## config.mk

```make
export PLATFORM = asap7
export DESIGN_NAME = lcd_bus_receiver_flat
export DESIGN_NICKNAME = d
export VERILOG_FILES = /design/src/rtl/lcd_bus_receiver_if.sv /design/src/rtl/lcd_bus_receiver.sv /design/src/flat_wrapper.sv
export SDC_FILE = /design/constraint.sdc
export NUM_CORES = 1
export LEC_CHECK = 0
export BUFFER_PORTS_ARGS = -buffer_cell BUFx4_ASAP7_75t_R
export CAP_MARGIN = 20
export CORE_MARGIN = 1.2
export CORE_UTILIZATION = 54
export CORNER = TC
export CTS_BUF_LIST = BUFx16f_ASAP7_75t_R
export CTS_CLUSTER_DIAMETER = 25
export DETAILED_ROUTE_END_ITERATION = 16
export PLACE_DENSITY = 0.79
export SETUP_SLACK_MARGIN = 50.0
export SLEW_MARGIN = 20
export SYNTH_ARGS = -nofsm -noshare
export SYNTH_HDL_FRONTEND = slang
export SYNTH_SLANG_ARGS = --single-unit
```

## constraint.sdc

```tcl
# times in ps, capacitances in fF
create_clock -name iCLK -period 510 [get_ports iCLK]
set_clock_uncertainty 15 [all_clocks]
set_input_delay 102 -clock iCLK [delete_from_list [all_inputs] [get_ports iCLK]]
set_output_delay 102 -clock iCLK [all_outputs]
set_load 0.5 [all_outputs]
```

## src/rtl/lcd_bus_receiver_if.sv

```systemverilog
// HD44780-style 8-bit LCD write bus as seen between the LCD driver (master)
// and a display-side receiver (slave).
interface lcd_bus_receiver_if;
  logic       LCD_EN;
  logic       LCD_RS;
  logic       LCD_RW;
  logic [7:0] LCD_DATA;

  modport master (
    output LCD_EN,
    output LCD_RS,
    output LCD_RW,
    output LCD_DATA
  );

  modport slave (
    input LCD_EN,
    input LCD_RS,
    input LCD_RW,
    input LCD_DATA
  );
endinterface

```

## src/rtl/lcd_bus_receiver.sv

```systemverilog
// Display-side LCD bus snooper: decodes enable strobes into command/data writes,
// tracks the DDRAM address counter and mirrors a readable 2x16 character buffer.
module lcd_bus_receiver #(
  parameter int unsigned MIN_EN_HIGH = 10,
  parameter logic [6:0]  LINE2_BASE  = 7'h40
) (
  input  logic                iCLK,
  input  logic                iRST_N,
  lcd_bus_receiver_if.slave   lcd_bus,
  input  logic [4:0]          iRD_ADDR,
  output logic [7:0]          oRD_CHAR,
  output logic                oCMD_VALID,
  output logic                oDATA_VALID,
  output logic [7:0]          oBYTE,
  output logic [6:0]          oADDR,
  output logic                oCLR_BUSY,
  output logic                oERR
);

  localparam int unsigned    CntW   = $clog2(MIN_EN_HIGH + 2);
  localparam logic [CntW-1:0] CntMax = '1;
  localparam logic [CntW-1:0] MinHi  = CntW'(MIN_EN_HIGH);

  typedef enum logic [1:0] {StIdle, StEnHigh, StDecode, StClear} state_e;

  logic [1:0]      r_en_sync, r_rs_sync, r_rw_sync;
  logic [7:0]      r_data_s1, r_data_s2;
  logic            r_en_prev;
  logic [CntW-1:0] r_hi_cnt;
  logic            r_rs, r_rw;
  logic [7:0]      r_byte_cap;

  state_e          r_state;
  logic            r_cmd_valid, r_data_valid, r_err, r_clr_busy;
  logic [7:0]      r_byte;
  logic [6:0]      r_addr;
  logic [4:0]      r_clr_idx;
  logic [7:0]      r_buf [32];
  logic [7:0]      r_rd_char;

  logic            w_en, w_rise, w_fall, w_fall_act, w_short, w_accept;
  logic            w_is_cmd, w_is_data, w_in_line1, w_in_line2;
  logic [6:0]      w_l2_off, w_addr_d;
  logic            w_wr_en;
  logic [4:0]      w_wr_idx;
  logic [7:0]      w_wr_data;

  // Synchronizers plus capture of the bus fields on every synchronized-high cycle.
  always_ff @(posedge iCLK or negedge iRST_N) begin
    if (!iRST_N) begin
      r_en_sync  <= '0;
      r_rs_sync  <= '0;
      r_rw_sync  <= '0;
      r_data_s1  <= '0;
      r_data_s2  <= '0;
      r_en_prev  <= 1'b0;
      r_hi_cnt   <= '0;
      r_rs       <= 1'b0;
      r_rw       <= 1'b0;
      r_byte_cap <= '0;
    end else begin
      r_en_sync <= {r_en_sync[0], lcd_bus.LCD_EN};
      r_rs_sync <= {r_rs_sync[0], lcd_bus.LCD_RS};
      r_rw_sync <= {r_rw_sync[0], lcd_bus.LCD_RW};
      r_data_s1 <= lcd_bus.LCD_DATA;
      r_data_s2 <= r_data_s1;
      r_en_prev <= w_en;
      if (w_en) begin
        if (r_hi_cnt != CntMax) r_hi_cnt <= r_hi_cnt + 1'b1;
        r_rs       <= r_rs_sync[1];
        r_rw       <= r_rw_sync[1];
        r_byte_cap <= r_data_s2;
      end else begin
        r_hi_cnt <= '0;
      end
    end
  end

  assign w_en       = r_en_sync[1];
  assign w_rise     = w_en & ~r_en_prev;
  assign w_fall     = ~w_en & r_en_prev;
  assign w_fall_act = w_fall & (r_state != StClear);
  assign w_short    = (r_hi_cnt < MinHi);
  assign w_accept   = w_fall_act & ~w_short & ~r_rw;
  assign w_is_cmd   = w_accept & ~r_rs;
  assign w_is_data  = w_accept & r_rs;

  assign w_l2_off   = r_addr - LINE2_BASE;
  assign w_in_line1 = (r_addr < 7'd16);
  assign w_in_line2 = (w_l2_off < 7'd16);

  always_comb begin
    w_addr_d = r_addr;
    if (w_is_cmd) begin
      if (r_byte_cap == 8'h01 || r_byte_cap == 8'h02 || r_byte_cap == 8'h03) begin
        w_addr_d = '0;
      end else if (r_byte_cap[7]) begin
        w_addr_d = r_byte_cap[6:0];
      end
    end else if (w_is_data) begin
      if (r_addr == 7'h27) begin
        w_addr_d = LINE2_BASE;
      end else if (r_addr == LINE2_BASE + 7'h27) begin
        w_addr_d = '0;
      end else begin
        w_addr_d = r_addr + 7'd1;
      end
    end
  end

  // Single buffer write port shared by the clear fill and data stores.
  always_comb begin
    w_wr_en   = 1'b0;
    w_wr_idx  = '0;
    w_wr_data = 8'h20;
    if (r_state == StClear) begin
      w_wr_en  = 1'b1;
      w_wr_idx = r_clr_idx;
    end else if (w_is_data && w_in_line1) begin
      w_wr_en   = 1'b1;
      w_wr_idx  = {1'b0, r_addr[3:0]};
      w_wr_data = r_byte_cap;
    end else if (w_is_data && w_in_line2) begin
      w_wr_en   = 1'b1;
      w_wr_idx  = {1'b1, w_l2_off[3:0]};
      w_wr_data = r_byte_cap;
    end
  end

  always_ff @(posedge iCLK or negedge iRST_N) begin
    if (!iRST_N) begin
      r_state      <= StIdle;
      r_cmd_valid  <= 1'b0;
      r_data_valid <= 1'b0;
      r_err        <= 1'b0;
      r_byte       <= '0;
      r_addr       <= '0;
      r_clr_busy   <= 1'b0;
      r_clr_idx    <= '0;
    end else begin
      r_cmd_valid  <= w_is_cmd;
      r_data_valid <= w_is_data;
      r_err        <= w_fall & ~w_accept;
      r_addr       <= w_addr_d;
      if (w_accept) r_byte <= r_byte_cap;
      unique case (r_state)
        StIdle: begin
          if (w_fall_act) r_state <= StDecode;
          else if (w_rise) r_state <= StEnHigh;
        end
        StEnHigh: begin
          if (w_fall_act) r_state <= StDecode;
        end
        StDecode: begin
          if (r_cmd_valid && r_byte == 8'h01) begin
            r_state    <= StClear;
            r_clr_busy <= 1'b1;
            r_clr_idx  <= '0;
          end else begin
            r_state <= w_en ? StEnHigh : StIdle;
          end
        end
        StClear: begin
          r_clr_idx <= r_clr_idx + 5'd1;
          if (r_clr_idx == 5'd31) begin
            r_state    <= w_en ? StEnHigh : StIdle;
            r_clr_busy <= 1'b0;
          end
        end
        default: r_state <= StIdle;
      endcase
    end
  end

  // Read port is write-first: a same-cycle write to the read entry is forwarded.
  always_ff @(posedge iCLK or negedge iRST_N) begin
    if (!iRST_N) begin
      for (int i = 0; i < 32; i++) r_buf[i] <= 8'h20;
      r_rd_char <= 8'h20;
    end else begin
      if (w_wr_en) r_buf[w_wr_idx] <= w_wr_data;
      r_rd_char <= (w_wr_en && w_wr_idx == iRD_ADDR) ? w_wr_data : r_buf[iRD_ADDR];
    end
  end

  assign oRD_CHAR    = r_rd_char;
  assign oCMD_VALID  = r_cmd_valid;
  assign oDATA_VALID = r_data_valid;
  assign oBYTE       = r_byte;
  assign oADDR       = r_addr;
  assign oCLR_BUSY   = r_clr_busy;
  assign oERR        = r_err;

endmodule

```

## src/flat_wrapper.sv

```systemverilog
// flat-port wrapper written by rule: the top's interface ports become plain ports
module lcd_bus_receiver_flat 
#(
  parameter int unsigned MIN_EN_HIGH = 10,
  parameter logic [6:0]  LINE2_BASE  = 7'h40
)
  (iCLK, iRST_N, iRD_ADDR, oRD_CHAR, oCMD_VALID, oDATA_VALID, oBYTE, oADDR, oCLR_BUSY, oERR, lcd_bus_LCD_EN, lcd_bus_LCD_RS, lcd_bus_LCD_RW, lcd_bus_LCD_DATA);
  lcd_bus_receiver_if lcd_bus_i ();
  input  logic iCLK;
  input  logic iRST_N;
  input  logic [4:0] iRD_ADDR;
  output logic [7:0] oRD_CHAR;
  output logic oCMD_VALID;
  output logic oDATA_VALID;
  output logic [7:0] oBYTE;
  output logic [6:0] oADDR;
  output logic oCLR_BUSY;
  output logic oERR;
  input wire logic [$bits(lcd_bus_i.LCD_EN)-1:0] lcd_bus_LCD_EN;
  input wire logic [$bits(lcd_bus_i.LCD_RS)-1:0] lcd_bus_LCD_RS;
  input wire logic [$bits(lcd_bus_i.LCD_RW)-1:0] lcd_bus_LCD_RW;
  input wire logic [$bits(lcd_bus_i.LCD_DATA)-1:0] lcd_bus_LCD_DATA;
  assign lcd_bus_i.LCD_EN = lcd_bus_LCD_EN;
  assign lcd_bus_i.LCD_RS = lcd_bus_LCD_RS;
  assign lcd_bus_i.LCD_RW = lcd_bus_LCD_RW;
  assign lcd_bus_i.LCD_DATA = lcd_bus_LCD_DATA;
  lcd_bus_receiver #(.MIN_EN_HIGH(MIN_EN_HIGH), .LINE2_BASE(LINE2_BASE)) u_core (.iCLK(iCLK), .iRST_N(iRST_N), .lcd_bus(lcd_bus_i), .iRD_ADDR(iRD_ADDR), .oRD_CHAR(oRD_CHAR), .oCMD_VALID(oCMD_VALID), .oDATA_VALID(oDATA_VALID), .oBYTE(oBYTE), .oADDR(oADDR), .oCLR_BUSY(oCLR_BUSY), .oERR(oERR));
endmodule
```

Yosys cells after proc, flatten, opt, wreduce, memory -nomap -nowiden
Index checks and enable logic that the tools add are counted.
{"block": "word_totals", "reg_bits": 327, "output_inout_bits": 27, "elab_cells": 146}
{"block": "op_classes", "mux": 36, "n_bitwise": 16, "reduce_logical": 14, "n_lt_le_gt_ge": 6, "n_addsub": 4, "n_eq_ne": 19}
{"op": "bitwise mux 256 bit", "count": 1}
{"op": "two-way mux 8 bit", "count": 7}
{"op": "two-way mux 7 bit", "count": 6}
{"op": "binary-select mux 8 bit (select 5 bit)", "count": 1}
{"op": "demux 8 bit (select 5 bit)", "count": 1}
{"op": "two-way mux 5 bit", "count": 4}
{"op": "equality test 8 x 1 -> 1 bit (second input constant)", "count": 2}
{"op": "equality test 8 x 2 -> 1 bit (second input constant)", "count": 2}
{"op": "less-than comparator 7 x 5 -> 1 bit (second input constant)", "count": 2}
{"op": "greater-or-equal comparator 6 bit (second input constant)", "count": 2}
{"op": "NOT 5 -> 6 bit", "count": 2}
{"op": "two-way mux 2 bit", "count": 5}
{"op": "case mux 5 bit (2 select lines)", "count": 1}
{"op": "bitwise AND 1 bit", "count": 8}
{"op": "two-way mux 4 bit", "count": 2}
{"op": "case mux 2 bit (4 select lines)", "count": 1}
{"op": "adder 7 x 1 -> 7 bit (second input constant)", "count": 1}
{"op": "equality test 7 x 6 -> 1 bit (second input constant)", "count": 1}
{"op": "equality test 7 bit (second input constant)", "count": 1}
{"op": "subtractor 7 bit (second input constant)", "count": 1}
{"op": "less-than comparator 6 x 1 -> 1 bit (second input constant)", "count": 1}
{"op": "two-way mux 1 bit", "count": 6}
{"op": "!= test 2 bit (second input constant)", "count": 3}
{"op": "NOT 1 bit", "count": 6}
{"op": "18 further kinds", "count": 28}

Longest topological paths before layout
Gate-level depths: netlist of run 1.
{"block": "depth", "word_depth": 16, "ltp_mapped": 11, "depth_no_buf": 7}

Least setup slack after synthesis of run 1
Ideal clock, no wire load.
{"block": "synth_timing", "path_kind": "register -> register", "startpoint": "reg u_core.r_hi_cnt[1]", "endpoint": "reg u_core.r_buf[30] (netlist name)", "path_slack_ps": 96.6, "stages_incl_launch_ff": 12, "setup_ps": 18.8, "path_buffers": 4, "arrival_ps": 379.6, "cell_sequence": "DFFASRHQNx1 -> AND2x2 -> OR5x1 -> BUFx3 -> OR4x1 -> AO21x2 -> BUFx6f -> OR3x1 -> BUFx6f -> BUFx12f -> NAND2x1 -> OA21x2"}
{"block": "synth_via", "elab_chain_len": 15, "word_cells_on_any_way": 23}
{"item": "start: declaration", "line": "lcd_bus_receiver.sv:29", "text": "logic [CntW-1:0] r_hi_cnt;"}
{"item": "start signal: assignment", "line": "lcd_bus_receiver.sv:69", "text": "if (r_hi_cnt != CntMax) r_hi_cnt <= r_hi_cnt + 1'b1;"}
{"item": "less-than comparator 4 bit (*)", "line": "lcd_bus_receiver.sv:83", "text": "assign w_short = (r_hi_cnt < MinHi);"}
{"item": "NOT 1 bit (*)", "line": "lcd_bus_receiver.sv:84", "text": "assign w_accept = w_fall_act & ~w_short & ~r_rw;"}
{"item": "bitwise AND 1 bit (*) (2 in series)", "line": "lcd_bus_receiver.sv:84"}
{"item": "bitwise AND 1 bit (*)", "line": "lcd_bus_receiver.sv:86", "text": "assign w_is_data = w_accept & r_rs;"}
{"item": "logical AND 1 bit", "line": "lcd_bus_receiver.sv:123", "text": "end else if (w_is_data && w_in_line2) begin"}
{"item": "two-way mux 5 bit", "line": "lcd_bus_receiver.sv:123"}
{"item": "two-way mux 5 bit", "line": "lcd_bus_receiver.sv:119", "text": "end else if (w_is_data && w_in_line1) begin"}
{"item": "two-way mux 5 bit", "line": "lcd_bus_receiver.sv:116", "text": "if (r_state == StClear) begin"}
{"item": "NOT 5 -> 6 bit (implied by the code)", "line": "lcd_bus_receiver.sv:181", "text": "if (w_wr_en) r_buf[w_wr_idx] <= w_wr_data;"}
{"item": "greater-or-equal comparator 6 bit (implied by the code) or less-than comparator 6 x 1 -> 1 bit (tied branches)", "line": "lcd_bus_receiver.sv:181"}
{"item": "logical AND 1 bit (implied by the code)", "line": "lcd_bus_receiver.sv:181"}
{"item": "two-way mux 8 bit (implied by the code)", "line": "lcd_bus_receiver.sv:181"}
{"item": "demux 8 bit (select 5 bit)", "line": "lcd_bus_receiver.sv:181"}
{"item": "bitwise mux 256 bit", "line": "lcd_bus_receiver.sv:181"}
{"item": "end signal: indexed assignment", "line": "lcd_bus_receiver.sv:181"}
{"item": "end: declaration", "line": "lcd_bus_receiver.sv:38", "text": "logic [7:0] r_buf [32];"}
Mark *: on every way between the ends. The rest lies on a longest branch, timed or not.
A chain may end at the register's enable or synchronous reset.

Worst setup path after layout of run 1
{"block": "layout_timing", "startpoint": "reg u_core.r_hi_cnt[2]", "endpoint": "reg u_core.r_buf[12] (netlist name)"}
The elaborated chain is that of the path after synthesis.

==> impl_metrics.env, run 1 <==
export IMPL_status="finished, final reports clean"
export IMPL_numPortBuffers=44
export IMPL_worst_r2r_path_depth=7
export IMPL_tns_ps=0
export IMPL_final_core_util_pct=61.2
export IMPL_wl_per_cell_um=2.47
export IMPL_regArea_um2=124
export IMPL_fmax_ghz=2.22
export IMPL_worstSkewPairLatency_ps=77
export IMPL_cp_arrival_ps=488
export IMPL_vias=16900
export IMPL_fin_hold_ws_ps=8.42
export IMPL_rsz0062_at_grt="yes"
export IMPL_power_density_nw_per_um2=6860
export IMPL_setup_viol=0
export IMPL_dp_hpwl_mm=3.54
export IMPL_cts_root_buffer="BUFx16f"
export IMPL_critPathLaunchType="flip-flop"
export IMPL_numClockSinks=327
export IMPL_drtIter0Drc=525
export IMPL_seq_area_frac_synth_pct=49.8
export IMPL_layout_cells_non_filler=2143
export IMPL_ctsHoldBuffers=0
export IMPL_dieHeight_um=23.9
export IMPL_cts_htree_levels=1
export IMPL_min_delay_path_class="in2async"
export IMPL_multi_input_area_um2=110
export IMPL_syn_to_final_growth_pct=10.6
export IMPL_io_pins=45
export IMPL_fin_crit_ps=450
export IMPL_drc=0
export IMPL_m2_length_mm=1.75
export IMPL_synth_area_per_cell_um2=0.150
export IMPL_clockBufferDepth=3
export IMPL_worst_pin_slew_ps=237
export IMPL_critPathCaptureType="flip-flop"
export IMPL_synth_area_um2=249
export IMPL_fin_crit_sh_pct=88.3
export IMPL_totalWireLength_mm=5.29
export IMPL_drv_cap=0
export IMPL_grt_overflow=0
export IMPL_avgViaCountPerCell=7.88
export IMPL_path_clk_slew_ps=21
export IMPL_ir_drop_v=0.00451
export IMPL_async_reset_ff_share_pct=100
export IMPL_r2r_end="u_core.r_buf[12]$_DFFE_PN0P_"
export IMPL_grt_pass1_wl_mm=8.20
export IMPL_power_uw=1890
export IMPL_yosysWarnings=1
export IMPL_regToRegSetupSlack_ps=60
export IMPL_n_fill_cell=2247
export IMPL_synth_flop_cell="DFFASRHQNx1"
export IMPL_initial_core_util_pct=55.3
export IMPL_die_w_um=23.9
export IMPL_drive_gt1_share_pct=25.3
export IMPL_tritoncts="built"
export IMPL_ant_nets=0
export IMPL_wl_m4_um=683
export IMPL_syn_inst=1661
export IMPL_cp_required_ps=547
export IMPL_core_um2=450
export IMPL_track_usage_pct=11.1
export IMPL_yosysUniqueCellTypes=34
export IMPL_slew_headroom_pct=25.8
export IMPL_grt_start_max_net_pins=86
export IMPL_reg2reg_from="u_core.r_hi_cnt[2]$_DFFE_PN0P_"
export IMPL_leakage_uw=0.195
export IMPL_hold_violations=0
export IMPL_first_pass_iters=4
export IMPL_crit_type="reg2reg"
export IMPL_dp_cells=2095
export IMPL_num_rows=78
export IMPL_finalWeightedCongestion=0.586
export IMPL_dr_wl_m3_mm=2.75
export IMPL_n_antenna_cell=0
export IMPL_synth_seq_cells=327
export IMPL_cts_buffers=20
export IMPL_drv_slew=0
export IMPL_layout_nets=1991
export IMPL_dieArea_um2=570
export IMPL_crit_fanout=16
export IMPL_grt_pass1_vias=14900
==> synthesized netlist by cell type, types with 6 or more instances <==
cell	count	area, µm²
AND2x2	126	11.0
OA211x2	25	2.92
AO221x1	29	4.23
OR3x1	40	3.50
INVx1	90	3.94
DFFASRHQNx1	327	124
BUFx2	93	6.78
OAI21x1	147	17.1
BUFx3	32	2.80
AO32x1	8	0.933
OA21x2	182	18.6
BUFx6f	6	0.875
AND3x1	18	1.57
AO21x1	153	13.4
AOI22x1	12	1.75
AOI21x1	25	2.92
OR2x2	9	0.787
NAND2x1	267	23.4
OR4x1	8	0.816
NOR2x1	30	2.62
==> timing repair <==
| action | in CTS | in global routing |
|---|---|---|
| pin swaps | 1 | 3 |
| setup buffers | 1 | 11 |
| resized for setup | 14 | 2 |
| endpoints found under the setup margin | 105 | 44 |
==> worst max-delay path by stage <==
stage,from,slack (ps),end
final,u_core.r_hi_cnt[2]$_DFFE_PN0P_,60,u_core.r_buf[12]$_DFFE_PN0P_
after global routing,u_core.r_state[1]$_DFFE_PN0P_,46,u_core.r_buf[253]$_DFFE_PN1P_
after CTS,u_core.r_hi_cnt[1]$_DFFE_PN0P_,51,u_core.r_buf[153]$_DFFE_PN0P_
after detailed placement,u_core.r_hi_cnt[1]$_DFFE_PN0P_,40,u_core.r_buf[137]$_DFFE_PN0P_
after global placement,u_core.r_hi_cnt[1]$_DFFE_PN0P_,45,u_core.r_buf[140]$_DFFE_PN0P_
after floorplan,u_core.r_hi_cnt[1]$_DFFE_PN0P_,97,u_core.r_buf[30]$_DFFE_PN0P_
==> kinds of logic (layout without fill, tap and decap cells) <==
group	count (synthesis)	count (layout)	synth area share, %
compound gates	594	594	25.7
simple gates	506	506	17.9
flops	327	327	49.8
buf+inv	228	228	6.32
xor+xnor	5	5	0.322
other cells	1	327	0.0176
==> worst max-delay path: stages (launching register included) <==
cell and delay (ps):
DFFASRHQNx1 73, AND2x2 29, OR5x1 74, OR4x1 57, AO21x2 50, OR3x2 71, NAND2x1 22, OA21x2 24
==> placed cells by master, fill, tap and decap left out, types with 18 or more instances in the layout <==
cell	instances
BUFx4	44
AND3x1	18
BUFx16f	21
OA211x2	25
TIEHIx1	327
AO221x1	29
OR3x1	30
OAI21x1	147
DFFASRHQNx1	327
AO21x1	153
NAND2x1	266
AND2x2	126
NOR2x1	30
OA21x2	182
AOI21x1	25
BUFx3	43
INVx1	90
==> where the power goes <==
group	leakage (µW)	total [µW]	switching, µW	internal (µW)
Sequential	0.0490	763	86.7	676
Clock	0.0123	590	291	299
Combinational	0.133	538	270	268
Total	0.195	1890	647	1240
==> layer usage <==
layer | vias to the layer above | track usage [%] | part of all wire [%]
M7 | - | 0 | 0
M6 | 0 | 0 | 0
M5 | 0 | 1.77 | 2.2
M4 | 94 | 1.94 | 13
M3 | 1345 | 23.5 | 52
M2 | 9566 | 27.0 | 33
M1 | 5878 | - | -
==> metrics by stage <==
stage          setup slack [ps]  area, µm²
2_1_floorplan              96.6        263
3_3_place_gp               44.8        265
3_5_place_dp               40.0        265
4_1_cts                    51.2        274
5_1_grt                    46.4        275
6_report                   59.8        275
==> final cells by class <==
cell class,instances,area share [%]
tie cells,327,5.19
well taps,156,1.65
clock inverters,15,0.646
inverters,91,1.46
multi-input cells,1105,39.8
clock buffers,21,2.45
flip-flops and latches,327,45.0
repair buffers,101,3.80
==> state kept, by name, summed over array words and instances (netlist names), 4 cells and up <==
signal             cells
u_core.r_byte_cap      8
u_core.oRD_CHAR        8
u_core.r_data_s1       8
u_core.r_data_s2       8
u_core.r_buf         256
u_core.oBYTE           8
u_core.r_clr_idx       5
u_core.r_hi_cnt        4
u_core.oADDR           7
(Power assumes the default switching activity.)
==> run 2, diff against run 1 <==
--- a/config.mk
+++ b/config.mk
@@ -5,7 +5,7 @@
 export SDC_FILE = /design/constraint.sdc
 export NUM_CORES = 1
 export LEC_CHECK = 0
-export BUFFER_PORTS_ARGS = -buffer_cell BUFx4_ASAP7_75t_R
+export BUFFER_PORTS_ARGS = -buffer_cell BUFx2_ASAP7_75t_R
 export CAP_MARGIN = 20
 export CORE_MARGIN = 1.2
 export CORE_UTILIZATION = 54
@@ -19,3 +19,4 @@
 export SYNTH_ARGS = -nofsm -noshare
 export SYNTH_HDL_FRONTEND = slang
 export SYNTH_SLANG_ARGS = --single-unit
+export TNS_END_PERCENT = 1
==> run 2 against run 1 <==
  * Sequential share of layout area up 0.55 points
  * Critical path type unchanged
  * Clock power is 7.8% lower
  * Global-route usage rose by 0.30 points
  * Final cell count decreased by 0.56%
  * Largest cell class unchanged
  * First-iteration DRC count down 2.5%
  * Clock-buffer cell count decreased by 2
  * Routed wire length is 2.4% higher
  * Total power is 2.8% lower
  * Critical endpoint is now u_core.r_buf[188]$_DFFE_PN0P_
  * Worst setup slack got worse by 7.7 ps
  * Sequential power about the same
  * Design area down 1.2%
==> impl_metrics.env, run 2 (synthesis gave the netlist of run 1 again) <==
export IMPL_status="finished, final reports clean"
export IMPL_cts_htree_levels=1
export IMPL_crit_cells=6
export IMPL_crit_chain="NOR2x1 > NAND2x1 > OAI21x1 > NAND2x1 > OR4x1 > OA21x2"
export IMPL_drive_gt1_share_pct=24.2
export IMPL_io_pins=45
export IMPL_regToRegSetupSlack_ps=52
export IMPL_dieArea_um2=570
export IMPL_first_pass_iters=4
export IMPL_max_stage_delay_ps=94
export IMPL_cts_root_buffer="BUFx16f"
export IMPL_wl_per_cell_um=2.54
export IMPL_fmax_ghz=2.18
export IMPL_drc=0
export IMPL_grt_pass1_wl_mm=8.34
export IMPL_leakage_uw=0.187
export IMPL_startpoint="u_core.r_state[1]$_DFFE_PN0P_"
export IMPL_setup_viol=0
export IMPL_dr_wl_m3_mm=2.80
export IMPL_crit_path_end="u_core.r_buf[188]$_DFFE_PN0P_"
export IMPL_cp_required_ps=549
export IMPL_dp_cells=2099
export IMPL_fin_crit_ps=458
export IMPL_drtIter0Drc=512
export IMPL_dieHeight_um=23.9
export IMPL_worst_pin_slew_ps=197
export IMPL_power_density_nw_per_um2=6760
export IMPL_initial_core_util_pct=55.3
export IMPL_ir_drop_v=0.00432
export IMPL_r2r_end="u_core.r_buf[188]$_DFFE_PN0P_"
export IMPL_cp_arrival_ps=497
export IMPL_worstSkewPairLatency_ps=75
export IMPL_rsz0062_at_grt="yes"
export IMPL_path_clk_slew_ps=17
export IMPL_clockBufferDepth=3
export IMPL_post_cts_repair_setup_buffers=0
export IMPL_n_antenna_cell=0
export IMPL_critPathTopFamily="simple AND/OR/NAND/NOR gates"
export IMPL_crit_path_top_delay_cell="OR4x1"
export IMPL_largest_reg_flops=256
export IMPL_finalWeightedCongestion=0.587
export IMPL_reg2reg_from="u_core.r_state[1]$_DFFE_PN0P_"
export IMPL_path_common_cell="NAND2x1"
export IMPL_top_register="u_core.r_buf"
export IMPL_path_buf_inv=0
export IMPL_grt_pass1_vias=15100
export IMPL_min_path_cells=1
export IMPL_worst_r2r_path_depth=6
export IMPL_layout_cells_non_filler=2131
export IMPL_drv_slew=0
export IMPL_final_core_util_pct=60.4
export IMPL_core_um2=450
export IMPL_layout_nets=1981
export IMPL_dp_hpwl_mm=3.62
export IMPL_tritoncts="built"
export IMPL_drv_cap=0
export IMPL_grt_overflow=0
export IMPL_crit_fanout=16
export IMPL_slew_headroom_pct=38.6
export IMPL_min_delay_path_class="in2reg"
export IMPL_num_rows=78
export IMPL_ant_nets=0
export IMPL_wl_m4_um=705
export IMPL_vias=16900
export IMPL_numPortBuffers=44
export IMPL_grt_start_max_net_pins=70
export IMPL_totalWireLength_mm=5.42
export IMPL_critPathCaptureType="flip-flop"
export IMPL_hold_violations=0
export IMPL_fin_crit_sh_pct=89.8
export IMPL_numClockSinks=327
export IMPL_die_w_um=23.9
export IMPL_cts_buffers=18
export IMPL_final_cell_mix="DFFASRHQNx1, TIEHIx1, NAND2x1, OA21x2, AO21x1"
export IMPL_crit_type="reg2reg"
export IMPL_critPathLaunchType="flip-flop"
export IMPL_tns_ps=0
export IMPL_avgViaCountPerCell=7.94
export IMPL_n_fill_cell=2261
export IMPL_syn_to_final_growth_pct=9.24
export IMPL_track_usage_pct=11.4
export IMPL_m2_length_mm=1.77
==> run 2: cell types whose count changed in the layout (fill, tap and decap cells not counted), sizes merged <==
cell / before / now
CKINVDC: 2 / 1
BUF: 122 / 112
INV: 104 / 103
==> run 2: final cells by class <==
class	count	area (µm²)	share of cell area, %
clock buffer	19	6.09	2.24
tap	156	4.55	1.67
inverter	91	4.02	1.48
clock inverter	13	1.25	0.461
sequential	327	124	45.6
tie	327	14.3	5.26
timing repair buffer	93	8.54	3.14
multi-input combinational	1105	109	40.2
==> run 2: how the worst min path moves through the flow <==
stage | start | slack (ps) | endpoint
4_1_cts | lcd_bus_LCD_DATA[0] | 10 | u_core.r_data_s1[0]$_DFF_PN0_
6_report | lcd_bus_LCD_DATA[0] | 13 | u_core.r_data_s1[0]$_DFF_PN0_
2_1_floorplan | u_core.r_data_s1[0]$_DFF_PN0_ | 32 | u_core.r_data_s2[0]$_DFF_PN0_
3_3_place_gp | u_core.r_data_s1[7]$_DFF_PN0_ | 32 | u_core.r_data_s2[7]$_DFF_PN0_
5_1_grt | iRST_N | 9 | u_core.r_buf[73]$_DFFE_PN0P_
3_5_place_dp | u_core.r_data_s1[7]$_DFF_PN0_ | 32 | u_core.r_data_s2[7]$_DFF_PN0_
==> run 2: repair_timing <==
item / 4_1_cts / 5_1_grt
hold buffers: 0 / 0
resized for setup: 0 / 1
setup endpoints to repair: 0 / 74
==> run 2: worst register-to-register path, stage delays in order, from the launching register on <==
cell	delay, ps
DFFASRHQNx1	63
NOR2x1	50
NAND2x1	45
OAI21x1	41
NAND2x1	79
OR4x1	97
OA21x2	50
==> run 2: power breakdown <==
part	leakage (µW)	total [µW]	switching [µW]	internal, µW
Sequential	0.0490	763	87.6	676
Combinational	0.127	531	268	263
Clock	0.0109	544	275	268
==> run 2: through the flow <==
step	hold slack (ps)	setup slack [ps]	power, µW	cell area, µm²
finish	12.8	52.0	1840	272
floorplan	31.6	96.6	1230	263
global route	8.60	43.3	1890	272
detailed placement	32.2	61.4	1300	265
global placement	32.1	69.3	1290	265
CTS	10.1	59.6	1830	272
==> run 2: layer usage <==
| metal | share of wire (%) | global-route usage [%] | vias up |
|---|---|---|---|
| M7 | 0 | 0 | - |
| M6 | 0 | 0 | 0 |
| M5 | 2.6 | 1.84 | 0 |
| M4 | 13 | 1.97 | 120 |
| M3 | 52 | 24.3 | 1325 |
| M2 | 33 | 27.5 | 9612 |
| M1 | - | - | 5856 |
